This run uses the IHP SG13G2 PDK with a modified .lib file. The gates' delay, capacitance and power values were changed, so the results differ from those of the original IHP SG13G2. The other PDK files (.lef, .gds, wire RC) are unchanged.

[src/rtl/decode_issue_pkg.sv]
// Shared decode definitions: opcode values, instruction field positions and
// op-class predicates used by the issue stage.
package decode_issue_pkg;

  localparam int OP_HI   = 15;
  localparam int OP_LO   = 12;
  localparam int DST_HI  = 11;
  localparam int DST_LO  = 9;
  localparam int SRC1_HI = 8;
  localparam int SRC1_LO = 6;
  localparam int SRC2_HI = 5;
  localparam int SRC2_LO = 3;
  localparam int IMM_HI  = 5;
  localparam int IMM_LO  = 0;
  localparam int IMM_W   = 6;
  localparam int NREGS   = 8;

  typedef enum logic [3:0] {
    OP_NOP  = 4'd0,
    OP_ADD  = 4'd1,
    OP_SUB  = 4'd2,
    OP_AND  = 4'd3,
    OP_OR   = 4'd4,
    OP_XOR  = 4'd5,
    OP_ADDI = 4'd6,
    OP_LD   = 4'd7,
    OP_ST   = 4'd8,
    OP_BEQ  = 4'd9
  } op_e;

  // Opcodes 10..15 are reserved and behave exactly like NOP.
  function automatic op_e decode_op(input logic [3:0] raw);
    if (raw <= 4'd9) return op_e'(raw);
    return OP_NOP;
  endfunction

  function automatic logic uses_src1(input op_e op);
    return (op != OP_NOP);
  endfunction

  function automatic logic uses_src2(input op_e op);
    case (op)
      OP_ADD, OP_SUB, OP_AND, OP_OR, OP_XOR, OP_ST, OP_BEQ: return 1'b1;
      default:                                              return 1'b0;
    endcase
  endfunction

  function automatic logic writes_dst(input op_e op);
    case (op)
      OP_ADD, OP_SUB, OP_AND, OP_OR, OP_XOR, OP_ADDI, OP_LD: return 1'b1;
      default:                                               return 1'b0;
    endcase
  endfunction

  function automatic logic has_imm(input op_e op);
    case (op)
      OP_ADDI, OP_LD, OP_ST, OP_BEQ: return 1'b1;
      default:                       return 1'b0;
    endcase
  endfunction

endpackage

[src/rtl/decode_issue_scoreboard.sv]
// Pending-write scoreboard: one busy bit per register. An issue sets the
// destination bit, a writeback clears its bit, and a set wins when both
// target the same register in the same cycle.
module scoreboard
  import decode_issue_pkg::*;
(
  input  logic             clk,
  input  logic             rst,
  input  logic             set_en,
  input  logic [2:0]       set_addr,
  input  logic             clr_en,
  input  logic [2:0]       clr_addr,
  output logic [NREGS-1:0] busy
);

  logic [NREGS-1:0] set_mask;
  logic [NREGS-1:0] clr_mask;

  // One-hot masks for the register being claimed and the one being released
  always_comb begin
    set_mask = '0;
    clr_mask = '0;
    if (set_en) set_mask[set_addr] = 1'b1;
    if (clr_en) clr_mask[clr_addr] = 1'b1;
  end

  // Clear first, then set, so a same-cycle set on the same bit survives
  always_ff @(posedge clk) begin
    if (rst) busy <= '0;
    else     busy <= (busy & ~clr_mask) | set_mask;
  end

endmodule

[src/rtl/decode_issue.sv]
// Decode and issue stage: splits the instruction word, reads operands from
// an external register file (with writeback bypass), stalls on scoreboard
// hazards and presents a registered issue bundle behind a valid/ready pair.
module decode_issue #(
  parameter int DATA_W = 8
) (
  input  logic              clk,
  input  logic              rst,
  input  logic              in_valid,
  output logic              in_ready,
  input  logic [15:0]       in_instr,
  output logic [2:0]        S1,
  output logic [2:0]        S2,
  input  logic [DATA_W-1:0] V1,
  input  logic [DATA_W-1:0] V2,
  input  logic              wb_en,
  input  logic [2:0]        wb_addr,
  input  logic [DATA_W-1:0] wb_data,
  output logic              out_valid,
  input  logic              out_ready,
  output logic [3:0]        out_op,
  output logic [2:0]        out_dst,
  output logic              out_wr,
  output logic [DATA_W-1:0] out_a,
  output logic [DATA_W-1:0] out_b,
  output logic [DATA_W-1:0] out_imm,
  output logic [7:0]        busy
);

  import decode_issue_pkg::*;

  op_e                      op_p0;
  logic [2:0]               dst_p0;
  logic [2:0]               src1_p0;
  logic [2:0]               src2_p0;
  logic signed [IMM_W-1:0]  imm6_p0;
  logic                     u1_p0, u2_p0, wr_p0, imm_en_p0;
  logic                     fwd1_p0, fwd2_p0, fwdd_p0;
  logic                     hazard_p0;
  logic                     issue_p0;
  logic signed [DATA_W-1:0] imm_p0;
  logic [DATA_W-1:0]        a_p0, b_p0;

  // Sign extension of the 6-bit immediate to the datapath width
  function automatic logic signed [DATA_W-1:0] sext_imm(input logic signed [IMM_W-1:0] v);
    return {{(DATA_W-IMM_W){v[IMM_W-1]}}, v};
  endfunction

  assign S1 = in_instr[SRC1_HI:SRC1_LO];
  assign S2 = in_instr[SRC2_HI:SRC2_LO];

  // Stage p0: decode, hazard check and operand selection (combinational)
  always_comb begin
    op_p0     = decode_op(in_instr[OP_HI:OP_LO]);
    dst_p0    = in_instr[DST_HI:DST_LO];
    src1_p0   = in_instr[SRC1_HI:SRC1_LO];
    src2_p0   = in_instr[SRC2_HI:SRC2_LO];
    imm6_p0   = in_instr[IMM_HI:IMM_LO];
    u1_p0     = uses_src1(op_p0);
    u2_p0     = uses_src2(op_p0);
    wr_p0     = writes_dst(op_p0);
    imm_en_p0 = has_imm(op_p0);
    fwd1_p0   = wb_en && (wb_addr == src1_p0);
    fwd2_p0   = wb_en && (wb_addr == src2_p0);
    fwdd_p0   = wb_en && (wb_addr == dst_p0);
    // A writeback landing this cycle resolves the matching pending write
    hazard_p0 = (u1_p0 && busy[src1_p0] && !fwd1_p0) ||
                (u2_p0 && busy[src2_p0] && !fwd2_p0) ||
                (wr_p0 && busy[dst_p0]  && !fwdd_p0);
    in_ready  = !hazard_p0 && (!out_valid || out_ready);
    issue_p0  = in_valid && in_ready;
    imm_p0    = imm_en_p0 ? sext_imm(imm6_p0) : '0;
    a_p0      = '0;
    b_p0      = '0;
    if (u1_p0) a_p0 = fwd1_p0 ? wb_data : V1;
    if (u2_p0) b_p0 = fwd2_p0 ? wb_data : V2;
  end

  // Stage p0 -> output: issue bundle and its valid, held while stalled downstream
  always_ff @(posedge clk) begin
    if (rst) begin
      out_valid <= 1'b0;
      out_op    <= '0;
      out_dst   <= '0;
      out_wr    <= 1'b0;
      out_a     <= '0;
      out_b     <= '0;
      out_imm   <= '0;
    end else if (issue_p0) begin
      out_valid <= 1'b1;
      out_op    <= op_p0;
      out_dst   <= wr_p0 ? dst_p0 : 3'd0;
      out_wr    <= wr_p0;
      out_a     <= a_p0;
      out_b     <= b_p0;
      out_imm   <= imm_p0;
    end else if (out_ready) begin
      out_valid <= 1'b0;
    end
  end

  scoreboard u_scoreboard (
    .clk      (clk),
    .rst      (rst),
    .set_en   (issue_p0 && wr_p0),
    .set_addr (dst_p0),
    .clr_en   (wb_en),
    .clr_addr (wb_addr),
    .busy     (busy)
  );

endmodule
[config.mk]
export PLATFORM = ihp-sg13g2
export DESIGN_NAME = decode_issue
export DESIGN_NICKNAME = d
export VERILOG_FILES = /design/src/rtl/decode_issue_pkg.sv /design/src/rtl/decode_issue_scoreboard.sv /design/src/rtl/decode_issue.sv
export SDC_FILE = /design/constraint.sdc
export NUM_CORES = 1
export LEC_CHECK = 0
export BUFFER_PORTS_ARGS = -buffer_cell sg13g2_buf_1
export CAP_MARGIN = 20
export CELL_PAD_IN_SITES_DETAIL_PLACEMENT = 0
export CELL_PAD_IN_SITES_GLOBAL_PLACEMENT = 1
export CORE_UTILIZATION = 41
export DETAILED_ROUTE_END_ITERATION = 12
export GPL_ROUTABILITY_DRIVEN = 0
export LIB_FILES = /design/modified/sg13g2_stdcell_typ_1p20V_25C.lib
export PLACE_DENSITY_LB_ADDON = 0.12
export SYNTH_ARGS = -nofsm -noshare
export SYNTH_HDL_FRONTEND = slang
export SYNTH_SLANG_ARGS = --single-unit
[constraint.sdc]
create_clock -name clk -period 1.39 [get_ports clk]
set_clock_uncertainty 0.1 [all_clocks]
set_input_delay 0.2085 -clock clk [delete_from_list [all_inputs] [get_ports clk]]
set_output_delay 0.2085 -clock clk [all_outputs]
set_load 0.02 [all_outputs]
[ihp-sg13g2_excerpts/config.mk]
# Excerpt of ihp-sg13g2/config.mk
# The design's config.mk overrides what is set with ?=.
export DONT_USE_CELLS += \
sg13g2_lgcp_1 \
sg13g2_sighold \
sg13g2_slgcp_1 \
sg13g2_dfrbp_2
export MIN_ROUTING_LAYER    ?= Metal2
export MAX_ROUTING_LAYER    ?= Metal5
[ihp-sg13g2_excerpts/tech.lef]
# Excerpt of ihp-sg13g2/lef/sg13g2_tech.lef
LAYER Metal1
  TYPE ROUTING ;
  DIRECTION HORIZONTAL ;
  PITCH 0.42 ;
  WIDTH 0.16 ;
END Metal1
LAYER Metal2
  TYPE ROUTING ;
  DIRECTION VERTICAL ;
  PITCH 0.48 ;
  WIDTH 0.20 ;
END Metal2
LAYER Metal3
  TYPE ROUTING ;
  DIRECTION HORIZONTAL ;
  PITCH 0.42 ;
  WIDTH 0.20 ;
END Metal3
LAYER Metal4
  TYPE ROUTING ;
  DIRECTION VERTICAL ;
  PITCH 0.48 ;
  WIDTH 0.20 ;
END Metal4
LAYER Metal5
  TYPE ROUTING ;
  DIRECTION HORIZONTAL ;
  PITCH 0.42 ;
  WIDTH 0.20 ;
END Metal5
# Excerpt of ihp-sg13g2/lef/sg13g2_stdcell.lef
SITE CoreSite
  CLASS CORE ;
  SIZE 0.48 BY 3.78 ;
END CoreSite
[ihp-sg13g2_excerpts/setRC.tcl]
# Excerpt of ihp-sg13g2/setRC.tcl
# Resistance in kohm and capacitance in pF, per um of wire. Final timing uses extracted values instead.
set_layer_rc -layer Metal2 -resistance 2.53519E-03 -capacitance 1.69121E-04
set_layer_rc -layer Metal3 -resistance 1.54329E-03 -capacitance 1.82832E-04
set_layer_rc -layer Metal4 -resistance 6.31424E-04 -capacitance 1.66454E-04
set_layer_rc -layer Metal5 -resistance 6.84051E-04 -capacitance 8.57431E-05
set_wire_rc -signal -resistance 2.07259E-03 -capacitance 1.73072E-04
set_wire_rc -clock -resistance 2.48603E-03 -capacitance 1.44812E-04
[ihp-sg13g2_excerpts/modified/cells.lib]
/* modified .lib (not the original values) */
/* Excerpt of the modified library that the flow read. Cells: for some kinds of gate, the type with
   the most total area after synthesis of run 1. Some cells of the worst setup path after synthesis
   of run 1 are included. Delay tables are given for some arcs of that path, cut to the rows and
   columns near its slews and loads. Of an arc's conditions, only those that set its delay on the
   path are kept. Further tables are examples, with their first few index points only. Other cells,
   attributes and tables are omitted. */
/* /design/modified/sg13g2_stdcell_typ_1p20V_25C.lib (modified) */
library (sg13g2_stdcell_typ_1p20V_25C) {
  delay_model : table_lookup;
  capacitive_load_unit (1,pf);
  leakage_power_unit : "1pW";
  time_unit : "1ns";
  voltage_unit : "1V";
  nom_voltage : 1.2;
  power_lut_template (POWER_7x7ds1) {
    variable_1 : input_transition_time;
    variable_2 : total_output_net_capacitance;
  }
  lu_table_template (TIMING_DELAY_7x7ds1) {
    variable_1 : input_net_transition;
    variable_2 : total_output_net_capacitance;
  }
  power_lut_template (passive_POWER_7x1ds1) {
    variable_1 : input_transition_time;
  }
  cell (sg13g2_a22oi_1) {
    area : 10.8486;
    cell_leakage_power : 122.201;
    pin (Y) {
      direction : "output";
      function : "!((A1*A2)+(B1*B2))";
      timing () {
        related_pin : "A1";
        timing_sense : negative_unate;
        timing_type : combinational;
        cell_rise (TIMING_DELAY_7x7ds1) {
          index_1 ("0.0186, 0.0966");
          index_2 ("0.001, 0.0234");
          values ( \
            "0.0286599, 0.0983415", \
            "0.0434748, 0.115994" \
          );
        }
      }
    }
    pin (A1) {
      direction : "input";
      capacitance : 0.0036933;
    }
    pin (A2) {
      direction : "input";
      capacitance : 0.00368387;
    }
    pin (B1) {
      direction : "input";
      capacitance : 0.00361507;
    }
    pin (B2) {
      direction : "input";
      capacitance : 0.00358831;
    }
  }
  cell (sg13g2_and2_1) {
    area : 9.072;
    cell_leakage_power : 60.5484;
    pin (X) {
      direction : "output";
      function : "(A*B)";
      timing () {
        related_pin : "A";
        timing_sense : positive_unate;
        timing_type : combinational;
        cell_rise (TIMING_DELAY_7x7ds1) {
          index_1 ("0.0186, 0.0966, 0.174");
          index_2 ("0.001, 0.0234");
          values ( \
            "0.0570158, 0.116171", \
            "0.084699, 0.144691", \
            "0.102865, 0.163568" \
          );
        }
      }
    }
    pin (A) {
      direction : "input";
      capacitance : 0.00256799;
    }
    pin (B) {
      direction : "input";
      capacitance : 0.00256148;
    }
  }
  cell (sg13g2_buf_1) {
    area : 7.2576;
    cell_leakage_power : 52.9522;
    pin (X) {
      direction : "output";
      function : "A";
    }
    pin (A) {
      direction : "input";
      capacitance : 0.00176544;
    }
  }
  cell (sg13g2_buf_16) {
    area : 45.36;
    pin (X) {
      direction : "output";
      function : "A";
      timing () {
        related_pin : "A";
        timing_sense : positive_unate;
        timing_type : combinational;
        cell_fall (TIMING_DELAY_7x7ds1) {
          index_1 ("0.0186, 0.0966");
          index_2 ("0.001, 0.3744");
          values ( \
            "0.0542857, 0.111422", \
            "0.086135, 0.144384" \
          );
        }
      }
    }
    pin (A) {
      direction : "input";
      capacitance : 0.0132989;
    }
  }
  cell (sg13g2_buf_4) {
    area : 14.5152;
    pin (X) {
      direction : "output";
      function : "A";
      timing () {
        related_pin : "A";
        timing_sense : positive_unate;
        timing_type : combinational;
        cell_rise (TIMING_DELAY_7x7ds1) {
          index_1 ("0.0186, 0.0966");
          index_2 ("0.001, 0.0936");
          values ( \
            "0.0609419, 0.125966", \
            "0.0968033, 0.162844" \
          );
        }
        cell_fall (TIMING_DELAY_7x7ds1) {
          index_1 ("0.0186, 0.0966, 0.174");
          index_2 ("0.001, 0.0936");
          values ( \
            "0.0537024, 0.108916", \
            "0.0858668, 0.141947", \
            "0.107091, 0.164966" \
          );
        }
      }
    }
    pin (A) {
      direction : "input";
      capacitance : 0.00288768;
    }
  }
  cell (sg13g2_dfrbpq_1) {
    area : 48.9888;
    cell_leakage_power : 459.464;
    pin (Q) {
      direction : "output";
      function : "IQ";
      timing () {
        related_pin : "CLK";
        timing_sense : non_unate;
        timing_type : rising_edge;
        cell_rise (TIMING_DELAY_7x7ds1) {
          index_1 ("0.0186, 0.0966, 0.174");
          index_2 ("0.001, 0.0234, 0.039");
          values ( \
            "0.131302, 0.186107, 0.222492", \
            "0.162862, 0.21815, 0.254633", \
            "0.184424, 0.23961, 0.276084" \
          );
        }
      }
    }
    pin (CLK) {
      direction : "input";
      capacitance : 0.00301895;
      internal_power () {
        rise_power (passive_POWER_7x1ds1) {
          index_1 ("0.0186, 0.0966, 0.174");
          values ( \
            "0.00806416, 0.00778216, 0.00780144" \
          );
        }
      }
    }
    pin (D) {
      direction : "input";
      capacitance : 0.00154739;
    }
    pin (RESET_B) {
      direction : "input";
      capacitance : 0.00554446;
    }
    ff (IQ,IQN) {
      clear : "RESET_B'";
      clocked_on : "CLK";
      next_state : "D";
    }
  }
  cell (sg13g2_inv_1) {
    area : 5.4432;
    cell_leakage_power : 39.692;
    pin (Y) {
      direction : "output";
      function : "!(A)";
      timing () {
        related_pin : "A";
        timing_sense : negative_unate;
        timing_type : combinational;
        cell_rise (TIMING_DELAY_7x7ds1) {
          index_1 ("0.0186, 0.0966");
          index_2 ("0.001, 0.0234");
          values ( \
            "0.0160405, 0.0662196", \
            "0.0310701, 0.0993556" \
          );
        }
      }
    }
    pin (A) {
      direction : "input";
      capacitance : 0.00246601;
    }
  }
  cell (sg13g2_mux2_1) {
    area : 18.144;
    cell_leakage_power : 145.34;
    pin (X) {
      direction : "output";
      function : "(!S*A0)+(S*A1)";
      timing () {
        related_pin : "A0";
        timing_sense : positive_unate;
        timing_type : combinational;
        cell_fall (TIMING_DELAY_7x7ds1) {
          index_1 ("0.0186, 0.0966, 0.174");
          index_2 ("0.001, 0.0234");
          values ( \
            "0.0728891, 0.128712", \
            "0.0965873, 0.153228", \
            "0.114541, 0.172882" \
          );
        }
      }
      internal_power () {
        related_pin : "S";
        rise_power (POWER_7x7ds1) {
          index_1 ("0.0186, 0.0966");
          index_2 ("0.001, 0.0234");
          values ( \
            "0.00717065, 0.00747132", \
            "0.00709849, 0.00738392" \
          );
        }
      }
    }
    pin (A0) {
      direction : "input";
      capacitance : 0.00219663;
    }
    pin (A1) {
      direction : "input";
      capacitance : 0.00227884;
    }
    pin (S) {
      direction : "input";
      capacitance : 0.00398974;
    }
  }
  cell (sg13g2_mux4_1) {
    area : 38.1024;
    pin (X) {
      direction : "output";
      function : "(A0*(!S0*!S1))+(A1*(S0*!S1))+(A2*(!S0*S1))+(A3*(S0*S1))";
      timing () {
        related_pin : "S0";
        timing_sense : negative_unate;
        timing_type : combinational;
        when : "(A2 * !A3 * S1)";
        cell_fall (TIMING_DELAY_7x7ds1) {
          index_1 ("0.0186, 0.0966");
          index_2 ("0.001, 0.0234");
          values ( \
            "0.146126, 0.206834", \
            "0.175821, 0.236423" \
          );
        }
      }
    }
    pin (A0) {
      direction : "input";
      capacitance : 0.0021981;
    }
    pin (A1) {
      direction : "input";
      capacitance : 0.00218019;
    }
    pin (A2) {
      direction : "input";
      capacitance : 0.00219703;
    }
    pin (A3) {
      direction : "input";
      capacitance : 0.00224582;
    }
    pin (S0) {
      direction : "input";
      capacitance : 0.00651654;
    }
    pin (S1) {
      direction : "input";
      capacitance : 0.00396426;
    }
  }
  cell (sg13g2_nand3_1) {
    area : 9.072;
    pin (Y) {
      direction : "output";
      function : "!(A*B*C)";
      timing () {
        related_pin : "C";
        timing_sense : negative_unate;
        timing_type : combinational;
        cell_rise (TIMING_DELAY_7x7ds1) {
          index_1 ("0.0186, 0.0966");
          index_2 ("0.001, 0.0234");
          values ( \
            "0.02354, 0.0719206", \
            "0.0463152, 0.104694" \
          );
        }
      }
    }
    pin (A) {
      direction : "input";
      capacitance : 0.00227502;
    }
    pin (B) {
      direction : "input";
      capacitance : 0.0023775;
    }
    pin (C) {
      direction : "input";
      capacitance : 0.00235354;
    }
  }
  cell (sg13g2_nand4_1) {
    area : 10.8864;
    cell_leakage_power : 55.8588;
    pin (Y) {
      direction : "output";
      function : "!(A*B*C*D)";
      timing () {
        related_pin : "A";
        timing_sense : negative_unate;
        timing_type : combinational;
        cell_fall (TIMING_DELAY_7x7ds1) {
          index_1 ("0.0186, 0.0966");
          index_2 ("0.001, 0.0234");
          values ( \
            "0.0428566, 0.177157", \
            "0.0624629, 0.202126" \
          );
        }
      }
    }
    pin (A) {
      direction : "input";
      capacitance : 0.00226811;
    }
    pin (B) {
      direction : "input";
      capacitance : 0.00237817;
    }
    pin (C) {
      direction : "input";
      capacitance : 0.00239297;
    }
    pin (D) {
      direction : "input";
      capacitance : 0.00236948;
    }
  }
  cell (sg13g2_nor2b_1) {
    area : 9.072;
    cell_leakage_power : 71.6419;
    pin (Y) {
      direction : "output";
      function : "!(A+!B_N)";
      timing () {
        related_pin : "A";
        timing_sense : negative_unate;
        timing_type : combinational;
        cell_rise (TIMING_DELAY_7x7ds1) {
          index_1 ("0.0186, 0.0966, 0.174");
          index_2 ("0.001, 0.0234, 0.039");
          values ( \
            "0.0222529, 0.105895, 0.162701", \
            "0.0367001, 0.128117, 0.184995", \
            "0.0444883, 0.149185, 0.206961" \
          );
        }
      }
      internal_power () {
        related_pin : "B_N";
        rise_power (POWER_7x7ds1) {
          index_1 ("0.0186, 0.0966");
          index_2 ("0.001, 0.0234, 0.039");
          values ( \
            "0.0038856, 0.00403455, 0.00402391", \
            "0.00379687, 0.00398753, 0.00407096" \
          );
        }
      }
    }
    pin (A) {
      direction : "input";
      capacitance : 0.00353741;
    }
    pin (B_N) {
      direction : "input";
      capacitance : 0.00274178;
    }
  }
  cell (sg13g2_o21ai_1) {
    area : 9.072;
    cell_leakage_power : 88.648;
    pin (Y) {
      direction : "output";
      function : "!((A1+A2)*B1)";
      timing () {
        related_pin : "A1";
        timing_sense : negative_unate;
        timing_type : combinational;
        cell_rise (TIMING_DELAY_7x7ds1) {
          index_1 ("0.0186, 0.0966, 0.174");
          index_2 ("0.001, 0.0234");
          values ( \
            "0.0327523, 0.109577", \
            "0.0467207, 0.125456", \
            "0.0558032, 0.139045" \
          );
        }
      }
    }
    pin (A1) {
      direction : "input";
      capacitance : 0.0032704;
    }
    pin (A2) {
      direction : "input";
      capacitance : 0.00324038;
    }
    pin (B1) {
      direction : "input";
      capacitance : 0.00311334;
    }
  }
  cell (sg13g2_or2_1) {
    area : 9.072;
    cell_leakage_power : 68.937;
    pin (X) {
      direction : "output";
      function : "(A+B)";
      timing () {
        related_pin : "A";
        timing_sense : positive_unate;
        timing_type : combinational;
        cell_rise (TIMING_DELAY_7x7ds1) {
          index_1 ("0.0186, 0.0966");
          index_2 ("0.001, 0.0234");
          values ( \
            "0.0343837, 0.074628", \
            "0.0570535, 0.0976171" \
          );
        }
      }
    }
    pin (A) {
      direction : "input";
      capacitance : 0.00281437;
    }
    pin (B) {
      direction : "input";
      capacitance : 0.00261872;
    }
  }
  cell (sg13g2_tiehi) {
    area : 7.2576;
    cell_leakage_power : 47.0335;
    pin (L_HI) {
      direction : "output";
      function : "1";
    }
  }
  cell (sg13g2_xnor2_1) {
    area : 14.5152;
    cell_leakage_power : 126.599;
    pin (Y) {
      direction : "output";
      function : "!(A^B)";
      timing () {
        related_pin : "A";
        timing_sense : non_unate;
        timing_type : combinational;
        cell_rise (TIMING_DELAY_7x7ds1) {
          index_1 ("0.0186, 0.0966, 0.174");
          index_2 ("0.001, 0.0234");
          values ( \
            "0.0353575, 0.12117", \
            "0.0532596, 0.142079", \
            "0.0643807, 0.160139" \
          );
        }
      }
    }
    pin (A) {
      direction : "input";
      capacitance : 0.00528448;
    }
    pin (B) {
      direction : "input";
      capacitance : 0.00478301;
    }
  }
}
The following results are with the modified .lib, not the original.
Cells and area after synthesis of run 1, for the excerpt's cell types
Instances and area: dfrbpq_1 (number 39, area of all instances 1910.6 um^2); mux2_1 (number 52, area of all instances 943.5 um^2); nor2b_1 (number 58, area of all instances 526.2 um^2); mux4_1 (number 5, area of all instances 190.5 um^2); o21ai_1 (number 18, area of all instances 163.3 um^2); xnor2_1 (number 9, area of all instances 130.6 um^2); buf_1 (number 16, area of all instances 116.1 um^2); nand4_1 (number 10, area of all instances 108.9 um^2); buf_4 (number 7, area of all instances 101.6 um^2); and2_1 (number 10, area of all instances 90.7 um^2); buf_16 (number 2, area of all instances 90.7 um^2); nand3_1 (number 5, area of all instances 45.4 um^2); inv_1 (number 4, area of all instances 21.8 um^2); or2_1 (number 2, area of all instances 18.1 um^2); a22oi_1 (number 1, area of all instances 10.8 um^2); tiehi (number 1, area of all instances 7.3 um^2); types not in the excerpt (11) (number 29, area of all instances 293.9 um^2); total (number 268, area of all instances 4770.0 um^2).

Cell delays on the worst setup path before layout of run 1
No wires, ideal clock.

Path kind: input port to flip-flop. Input arrival: 0.2085 ns.

Arcs: buf_4 (arc A -> X, edges rise -> rise, input slew 0.0000 ns, load capacitance 0.0331 pF, cell delay 0.0748 ns); mux4_1 (arc S0 -> X, edges rise -> fall, input slew 0.0421 ns, load capacitance 0.0022 pF, cell delay 0.1582 ns); mux2_1 (arc A0 -> X, edges fall -> fall, input slew 0.0270 ns, load capacitance 0.0023 pF, cell delay 0.0786 ns); nand3_1 (arc C -> Y, edges fall -> rise, input slew 0.0250 ns, load capacitance 0.0047 pF, cell delay 0.0335 ns); nand4_1 (arc A -> Y, edges rise -> fall, input slew 0.0320 ns, load capacitance 0.0028 pF, cell delay 0.0569 ns); buf_4 (arc A -> X, edges fall -> fall, input slew 0.0534 ns, load capacitance 0.0186 pF, cell delay 0.0786 ns); buf_16 (arc A -> X, edges fall -> fall, input slew 0.0260 ns, load capacitance 0.0486 pF, cell delay 0.0646 ns); buf_16 (arc A -> X, edges fall -> fall, input slew 0.0217 ns, load capacitance 0.0330 pF, cell delay 0.0605 ns); mux2_1 (arc S -> X, edges fall -> rise, input slew 0.0191 ns, load capacitance 0.0015 pF, cell delay 0.0881 ns).

Arrival time: 0.9023 ns. Data required time: 1.1928 ns. Path slack: 0.2905 ns.

The following results are with the modified .lib, not the original.
==> impl_metrics.ini, run 1 <==
[job]
max_cap_viol_count = 0

[worst_hold_path]
hp-start = out_ready
holdCritPathClass = in2reg
timing.hold.worst_path_depth = 3
hold_end = out_valid

[timing]
report.final.setup_viol = 0
finalMaxSlewViolations = 0
setup_tns_ns = 0
fanout_violations = 0
final_min_period_over_clock_period = 0.8887
grt_setup_unrepaired = no
finalWorstSetupSlack_ns = 0.1547
report.final.hold_viol_count = 0
max_freq_ghz = 0.8095
hold_slack_ns = 0.1116
tightest_slew_ns = 0.2267
period_minus_slack_ns = 1.235
relSlewSlack = 0.9096

[critical_path]
reg2regPathDepth = 7
required_ns = 1.08
rr_endpoint = out_b[0]
worstSetupStartpointType = flop
r2r_setup_slack_ns = 0.29
worst_path_dominant_cell_family = multiplexers
slowest_stage = sg13g2_dfrbpq_1
setup.worst_path.class = reg2out
critPathMaxFanout = 5
crit_path_max_incr_delay_ns = 0.18
r2r-start = u_scoreboard.busy[7]
cp_capture_type = output port
worst-path-buf-inv = 1
cp_cell_sequence = mux4_1 -> mux2_1 -> nand3_1 -> and4_1 -> buf_1
worst_ep_arrival_time_ns = 0.93

[route]
postRouteWirelength_um = 10420
detailroute.via_count = 2155
route.detailed.wl_per_inst_um = 25.78
detail_route.first_pass.iterations = 4
ant_nets = 0
drt_drc_violations_left = 0
drt_first_iter_violations = 120
drt-vias-per-instance = 5.334

[yosys]
post_synthesis_mean_instance_area_um2 = 17.80
synth_top_flop_cell = sg13g2_dfrbpq_1
synth.cell_area_um2 = 4770
post_synthesis_sequential_element_count = 39
synth.lib_cells_used.distinct = 27
synth_sequential_area_ratio = 0.4005
synthCells = 268
synth.yosys.warnings = 1

[clocking]
clkSinkCount = 39
cts.path.max_buffers = 2
cts-buffers-inserted = 9
cts.repair.resized = 0
clockRootBuffer = sg13g2_buf_4
post-cts-setup-buffers = 0
cts.reportedPaths.clkPinSlew_ns = 0.04
cts.htree.levels = 3
cts_tree = done
worst_skew_pair.late_latency_ns = 0.19
cts_hold_fix_bufs = 0

[layout]
finish.utilization = 0.4986
fin_nets = 453
areaGrowthSynthToFinish_pct = 18.94
post_route_cells_drive_above_1_share = 0.03713
insertedDiodeCount = 0

[pwr]
power_density_nw_per_um2 = 355.7
clockPowerShare = 0.246
p_int_w = 0.001542
power.share.combinational = 0.176
p_sw_frac = 0.2361
worst_ir_drop_vdd_v = 0.003806
p_seq_frac = 0.577
net-switching-power_w = 0.0004765
p_leak_nw = 295.7

[global_route]
grt_pass1_vias = 2303
grt_pass1_wl_um = 15720
number_of_antenna_violations_at_the_first_check_in_global_routing = 0
grt_util_metal3 = 0.1113
globalRoute.busiestLayer = Metal2
groute.layer.metal4.usage = 0
global_route.overflow_total = 0
pin_count_of_the_biggest_net_entering_global_routing = 9
global_route.usage.metal2 = 0.1806
grt.total_usage = 0.07104

[placed_design]
place_hpwl_um = 8485
place_ws_ns = 0.1308
place.port_buffers = 95

[die]
taps = 0
fp.dieH_um = 142.9
floorplan.die_area_um2 = 20410
row_count = 28
die_w_um = 142.9
initial_utilization = 0.4192
io_pins = 96
core_region_area_um2 = 11380

[run_status]
outcome = complete, no violations
worst max-delay path by stage:
stage | to | depth (start not counted) | start
2_1_floorplan | out_op[3] | 9 | in_instr[9]
3_3_place_gp | out_a[7] | 8 | in_instr[11]
3_5_place_dp | out_a[6] | 8 | in_instr[7]
4_1_cts | in_ready | 5 | u_scoreboard.busy[7]
5_1_grt | in_ready | 5 | u_scoreboard.busy[3]
6_report | in_ready | 5 | u_scoreboard.busy[7]
routing by layer:
metal	routed length [um]	up-vias
Metal5	0	-
Metal1	-	1178
Metal3	4495	27
Metal2	5794	950
Metal4	126	0
worst reg2reg max path: stages, from the launching register on:
cell and delay [ns]:
sg13g2_dfrbpq_1 0.18, sg13g2_mux4_1 0.15, sg13g2_mux2_1 0.09, sg13g2_nand3_1 0.05, sg13g2_nand4_1 0.11, sg13g2_buf_2 0.11, sg13g2_buf_2 0.11, sg13g2_mux2_1 0.11
cell usage after synthesis (all sizes together) (2+ instances only):
cell type,n,share of area
and2,10,0.019
nor2b,58,0.11
nor2,5,0.0076
nand2b,6,0.011
xnor2,9,0.027
mux4,5,0.040
nand2,3,0.0046
mux2,52,0.20
or2,2,0.0038
inv,4,0.0046
nor3,5,0.0095
buf,30,0.080
nand3,5,0.0095
o21ai,18,0.034
dfrbpq,39,0.40
nand4,10,0.023
cells in the final DEF (no fill, tap or decap):
cell             count
sg13g2_a21oi_1       1
sg13g2_a22oi_1       1
sg13g2_and2_1       10
sg13g2_and3_1        1
sg13g2_and4_1        1
sg13g2_buf_1       113
sg13g2_buf_2         5
sg13g2_buf_4        10
sg13g2_dfrbpq_1     39
sg13g2_inv_1         4
sg13g2_mux2_1       52
sg13g2_mux4_1        5
sg13g2_nand2_1       3
sg13g2_nand2b_1      6
sg13g2_nand3_1       5
sg13g2_nand4_1      10
sg13g2_nor2_1        5
sg13g2_nor2b_1      58
sg13g2_nor3_1        5
sg13g2_nor4_1        1
sg13g2_o21ai_1      18
sg13g2_or2_1         2
sg13g2_or4_1         1
sg13g2_tiehi        39
sg13g2_xnor2_1       9
power by group through the flow:
stage	Clock, W	Sequential, W	Combinational, W
finish	0.000497	0.00117	0.000356
global route	0.000562	0.00117	0.000392
CTS	0.000512	0.00117	0.000359
detailed placement	0	0.00118	0.000358
global placement	0	0.00118	0.000357
floorplan	0	0.00120	0.000252
per-stage QoR:
| stage | instance area, um^2 | power [W] | instances |
|---|---|---|---|
| final | 5674 | 0.002018 | 404 |
| after global routing | 5674 | 0.002122 | 404 |
| after CTS | 5674 | 0.002037 | 404 |
| after detailed placement | 5528 | 0.001535 | 394 |
| after global placement | 5528 | 0.001534 | 394 |
| after floorplan | 5046 | 0.001451 | 306 |
sequential cells by signal (all words and copies together) (netlist names):
name,flops
out_a,8
out_b,8
u_scoreboard.busy,8
out_imm,6
out_op,4
out_dst,3
out_valid,1
out_wr,1
layout make-up:
type / count / area [um^2]
sequential: 39 / 1911
tie: 39 / 283.0
fill: 691 / 5706
multi-input combinational: 194 / 2448
timing repair buffer: 118 / 865.5
inverter: 4 / 21.77
clock buffer: 10 / 145.2
kinds of logic after synthesis:
group / count (synthesis) / synth area share
AND/OR/NAND/NOR: 108 / 0.2096
multiplexers: 57 / 0.2377
flip-flops: 39 / 0.4005
buffers and inverters: 34 / 0.08482
AO/OA/AOI/OAI: 20 / 0.03841
XOR/XNOR: 9 / 0.02739
other: 1 / 0.001522
No activity file was read; power rests on OpenSTA's default activity.
==> inputs of run 2 (changes only) <==
--- a/config.mk
+++ b/config.mk
@@ -5,13 +5,14 @@
 export SDC_FILE = /design/constraint.sdc
 export NUM_CORES = 1
 export LEC_CHECK = 0
-export BUFFER_PORTS_ARGS = -buffer_cell sg13g2_buf_1
 export CAP_MARGIN = 20
 export CELL_PAD_IN_SITES_DETAIL_PLACEMENT = 0
 export CELL_PAD_IN_SITES_GLOBAL_PLACEMENT = 1
-export CORE_UTILIZATION = 41
+export CORE_UTILIZATION = 50
 export DETAILED_ROUTE_END_ITERATION = 12
+export DONT_BUFFER_PORTS = 1
 export GPL_ROUTABILITY_DRIVEN = 0
+export GPL_TIMING_DRIVEN = 1
 export LIB_FILES = /design/modified/sg13g2_stdcell_typ_1p20V_25C.lib
 export PLACE_DENSITY_LB_ADDON = 0.12
 export SYNTH_ARGS = -nofsm -noshare
The following results are with the modified .lib, not the original.
==> impl_metrics.ini, run 2 (synthesized netlist as in run 1, its figures left out) <==
[route]
drt-vias-per-instance = 6.166
detailroute.via_count = 1862
postRouteWirelength_um = 9393
route.detailed.wl_per_inst_um = 31.10
detail_route.first_pass.iterations = 4
ant_nets = 0
drt_first_iter_violations = 99
drt_drc_violations_left = 0

[global_route]
global_route.overflow_total = 0
global_route.usage.metal2 = 0.1864
number_of_antenna_violations_at_the_first_check_in_global_routing = 0
globalRoute.busiestLayer = Metal2
grt.total_usage = 0.07431
grt_pass1_vias = 1959
groute.layer.metal4.usage = 0
pin_count_of_the_biggest_net_entering_global_routing = 53
grt_util_metal3 = 0.1189
grt_pass1_wl_um = 13950

[placed_design]
place.port_buffers = 0
place_hpwl_um = 7305

[critical_path]
critPathLaunch = u_scoreboard.busy[7]
setup.worst_path.class = reg2out
cp_cell_sequence = mux2_1 -> mux4_1 -> nand3_1 -> and4_1
r2r_setup_slack_ns = 0.16
slowest_stage = sg13g2_dfrbpq_1
worst_ep_arrival_time_ns = 0.94
worstSetupStartpointType = flop
cp_capture_type = output port
critPathMaxFanout = 5
crit_path_max_incr_delay_ns = 0.22
required_ns = 1.08
r2r-start = u_scoreboard.busy[7]

[die]
core_region_area_um2 = 9163
floorplan.die_area_um2 = 17600
initial_utilization = 0.5206
fp.dieH_um = 132.7
die_w_um = 132.7
row_count = 25
io_pins = 96
taps = 0

[run_status]
outcome = complete, but fails checks
failed_checks = negative hold slack

[timing]
finalMaxSlewViolations = 0
setup_tns_ns = 0
hold_slack_ns = -0.002671
tightest_slew_ns = 0.2323
period_minus_slack_ns = 1.249
max_freq_ghz = 0.8006
report.final.hold_viol_count = 3
fanout_violations = 0
final_min_period_over_clock_period = 0.8986
grt_setup_unrepaired = no
report.final.setup_viol = 0
relSlewSlack = 0.9074

[layout]
fin_nets = 351
layout_common_cells = sg13g2_nor2b_1, sg13g2_mux2_1, sg13g2_dfrbpq_1, sg13g2_tiehi, sg13g2_o21ai_1
areaGrowthSynthToFinish_pct = 4.222
final_common_cell = sg13g2_nor2b_1
largestRegisters = out_a: 8 flops, out_b: 8 flops, u_scoreboard.busy: 8 flops
insertedDiodeCount = 0
post_route_cells_drive_above_1_share = 0.03642

[pwr]
worst_ir_drop_vdd_v = 0.002777
p_leak_nw = 220.3
power_density_nw_per_um2 = 386.6

[clocking]
worst_skew_pair.late_latency_ns = 0.19
cts-buffers-inserted = 9
cts.htree.levels = 3
post-cts-setup-buffers = 0
cts.repair.resized = 0
cts.reportedPaths.clkPinSlew_ns = 0.04
clkSinkCount = 39
cts_tree = done
clockRootBuffer = sg13g2_buf_4
cts.path.max_buffers = 2
cts_hold_fix_bufs = 4

[worst_hold_path]
holdCritPathClass = in2reg
hp-start = rst

[job]
max_cap_viol_count = 0
run 2: cell types whose count changed in the layout (fill, tap and decap cells not counted):
cell,change
sg13g2_buf_1,-103
sg13g2_dlygate4sd3_1,+5
sg13g2_buf_2,-4
run 2: per-layer routing:
layer   share of wire  wire, um  vias up
Metal2           0.54      5053      855
Metal4         0.0085        80        6
Metal3           0.45      4246       28
Metal1              -         -      973
Metal5         0.0014        13        -
run 2: where the power goes:
group	internal (W)	switching, W	total [W]
clock network	0.000224	0.000271	0.000495
logic	0.000136	0.0000928	0.000228
registers	0.00115	0.0000483	0.00120
run 2: final timing paths:
check | end | cells after the start
worst max register to register | out_op[3] | 7
worst min register to register | out_valid | 2
worst max-delay path | in_ready | 4
worst min-delay path | u_scoreboard.busy[7] | 3
run 2: area by class of cell:
class	count	area [um^2]
Clock buffer	10	145.2
Inverter	4	21.77
Sequential cell	39	1911
Timing Repair Buffer	16	163.3
Tie cell	39	283.0
Fill cell	525	4191
Multi-Input combinational cell	194	2448
run 2: critical path, delay by kind of cell (launching register included):
family / cells / cell delay, ns
and+or+nand+nor: 2 / 0.27
muxes: 2 / 0.27
DFF: 1 / 0.22
run 2: stage by stage:
stage	std cells	total power, W	cell area [um^2]	utilization	setup WS, ns
after global routing	302	0.002010	4971	0.5426	0.09599
after global placement	287	0.001433	4745	0.5178	0.2388
after CTS	301	0.001935	4955	0.5408	0.1373
after detailed placement	287	0.001432	4745	0.5178	0.1795
after floorplan	306	0.001451	5046	-	0.2905
final	302	0.001922	4971	0.5426	0.1410
==> inputs of run 3 (changes only) <==
--- a/config.mk
+++ b/config.mk
@@ -5,10 +5,10 @@
 export SDC_FILE = /design/constraint.sdc
 export NUM_CORES = 1
 export LEC_CHECK = 0
-export CAP_MARGIN = 20
 export CELL_PAD_IN_SITES_DETAIL_PLACEMENT = 0
 export CELL_PAD_IN_SITES_GLOBAL_PLACEMENT = 1
-export CORE_UTILIZATION = 50
+export CORE_UTILIZATION = 49
+export CTS_CLUSTER_DIAMETER = 60
 export DETAILED_ROUTE_END_ITERATION = 12
 export DONT_BUFFER_PORTS = 1
 export GPL_ROUTABILITY_DRIVEN = 0
@@ -17,4 +17,5 @@
 export PLACE_DENSITY_LB_ADDON = 0.12
 export SYNTH_ARGS = -nofsm -noshare
 export SYNTH_HDL_FRONTEND = slang
+export SYNTH_HIERARCHICAL = 1
 export SYNTH_SLANG_ARGS = --single-unit
The following results are with the modified .lib, not the original.
==> impl_metrics.ini, run 3 <==
[global_route]
grt_pass1_wl_um = 13950
grt.total_usage = 0.07376
global_route.overflow_total = 0
number_of_antenna_violations_at_the_first_check_in_global_routing = 0
grt_pass1_vias = 1992
pin_count_of_the_biggest_net_entering_global_routing = 38

[timing]
period_minus_slack_ns = 1.253
max_freq_ghz = 0.7979
setup_tns_ns = 0
tightest_slew_ns = 0.2287
report.final.setup_viol = 0
finalWorstSetupSlack_ns = 0.1367
grt_setup_unrepaired = no
fanout_violations = 0
report.final.hold_viol_count = 0
final_min_period_over_clock_period = 0.9017
relSlewSlack = 0.9088
finalMaxSlewViolations = 0

[clocking]
cts.repair.resized = 0
cts.reportedPaths.clkPinSlew_ns = 0.04
cts_tree = done
clkSinkCount = 39
clockRootBuffer = sg13g2_buf_4
worst_skew_pair.late_latency_ns = 0.19
cts.htree.levels = 3
cts.path.max_buffers = 2
cts-buffers-inserted = 9

[layout]
post_route_cells_drive_above_1_share = 0.07097
insertedDiodeCount = 0
footprint_of_the_multi_input_gates_um2 = 2433
layout_common_cells = sg13g2_nor2b_1, sg13g2_dfrbpq_1, sg13g2_tiehi
final_common_cell = sg13g2_nor2b_1
areaGrowthSynthToFinish_pct = 7.257
fillCellCount = 508
largestRegisters = out_a: 8 flops, out_b: 8 flops, u_scoreboard/busy: 8 flops
seq_area_um2 = 1911
fin_nets = 359

[yosys]
synth.cell_area_um2 = 4650
synthCells = 273
synth_area_leaders = sg13g2_dfrbpq_1, sg13g2_mux2_1, sg13g2_nor2b_1
post_synthesis_mean_instance_area_um2 = 17.03
synth_top_cells_by_count = sg13g2_nor2b_1, sg13g2_dfrbpq_1, sg13g2_mux2_1
synth_sequential_area_ratio = 0.4109
synth_comb_area_leader = simple AND/OR/NAND/NOR gates
synth_most_common_cell = sg13g2_nor2b_1
post_synthesis_sequential_element_count = 39
yosysTopAreaCellShare = 0.4109
synth_top_flop_cell = sg13g2_dfrbpq_1
cell_type_with_the_largest_total_area_after_synthesis = sg13g2_dfrbpq_1
synth.area.mux_share = 0.2119
synth.yosys.warnings = 4
synth_compound_gate_area_share = 0.06241
post_synth_xor_area_fraction = 0.02809
synth_simple_gate_area_share = 0.2208
synth.lib_cells_used.distinct = 31

[critical_path]
worstSetupStartpointType = flop
worst_ep_arrival_time_ns = 0.94
cp_cell_sequence = mux4_1 -> nand2b_1 -> and2_1 -> a22oi_1 -> and3_1
critPathMaxFanout = 5
setup.worst_path.class = reg2out
r2r_setup_slack_ns = 0.18
cp_capture_type = output port
crit_path_max_incr_delay_ns = 0.22
required_ns = 1.08
slowest_stage = sg13g2_dfrbpq_1

[route]
detail_route.first_pass.iterations = 4
drt_first_iter_violations = 72
detailroute.via_count = 1854
drt_drc_violations_left = 0
postRouteWirelength_um = 9308
drt-vias-per-instance = 5.981
route.detailed.wl_per_inst_um = 30.03
ant_nets = 0

[die]
die_w_um = 132.4
fp.dieH_um = 132.4
floorplan.die_area_um2 = 17540
core_region_area_um2 = 9163
io_pins = 96
row_count = 25
initial_utilization = 0.5075
taps = 0

[run_status]
outcome = complete, no violations

[job]
max_cap_viol_count = 0

[pwr]
worst_ir_drop_vdd_v = 0.003299
power_density_nw_per_um2 = 390.6
p_leak_nw = 223.9

[worst_hold_path]
holdCritPathClass = in2reg

[placed_design]
place.port_buffers = 0
place_ws_ns = 0.1857
place_hpwl_um = 7034
## run 3: cell count changes after synthesis, moves of 3 or more
cell             change
sg13g2_nor2b_1       -7
sg13g2_mux2_1       -15
sg13g2_a21oi_1      +10
sg13g2_buf_4         -6
sg13g2_o21ai_1       -4
sg13g2_buf_1         +3
sg13g2_nand2b_1      +4
sg13g2_nand4_1       -5
sg13g2_nand2_1       +5
sg13g2_mux2_2       +10
## run 3: power by group
group / total [W] / switching [W] / internal, W
clock network: 0.000497 / 0.000272 / 0.000224
logic: 0.000254 / 0.000107 / 0.000147
registers: 0.00120 / 0.0000470 / 0.00115
## run 3: layout make-up
cell class,count,area share
multi-input combinational,201,0.4878
sequential,39,0.3830
tie,39,0.05675
timing repair buffer,16,0.03783
clock buffer,10,0.02910
inverter,5,0.005457
## run 3: logic make-up after synthesis
| logic type | after synthesis |
|---|---|
| simple gates | 112 |
| xor+xnor | 9 |
| other cells | 2 |
| flops | 39 |
| buf+inv | 31 |
| compound gates | 30 |
| mux | 50 |
## run 3: worst paths after layout
path	start	endpoint	depth (start not counted)
setup / recovery	u_scoreboard/busy[6]	in_ready	5
hold reg to reg	u_scoreboard/busy[7]	u_scoreboard/busy[7]	2
setup reg to reg	u_scoreboard/busy[6]	u_scoreboard/busy[2]	9
hold / removal	in_instr[9]	u_scoreboard/busy[0]	3
## run 3: critical path, delay by kind of cell, from the launching register on
kind            cells  cell delay, ns
compound gates      1            0.09
flops               1            0.22
mux                 1            0.16
simple gates        3            0.30
## run 3: per-stage QoR
| stage | instances | total power (W) | util | area (um^2) | hold WS [ns] |
|---|---|---|---|---|---|
| 2_1_floorplan | 310 | 0.001452 | - | 4919 | 0.1613 |
| 3_3_place_gp | 291 | 0.001448 | 0.5135 | 4705 | 0.1591 |
| 3_5_place_dp | 291 | 0.001449 | 0.5135 | 4705 | 0.1599 |
| 4_1_cts | 307 | 0.001968 | 0.5400 | 4948 | 0.0006525 |
| 5_1_grt | 310 | 0.002047 | 0.5444 | 4988 | 0.01542 |
| 6_report | 310 | 0.001948 | 0.5444 | 4988 | 0.01869 |
## run 3: timing repair
item                                   CTS  global route
setup buffers                            0             0
endpoints found under the hold margin   10             3
hold buffers                             6             2
## run 3: routing by layer
| layer | up-vias | wire (um) | global-route usage |
|---|---|---|---|
| Metal4 | 0 | 121 | 0 |
| Metal1 | 996 | - | - |
| Metal5 | - | 0 | 0 |
| Metal2 | 840 | 5075 | 0.1892 |
| Metal3 | 18 | 4112 | 0.1151 |
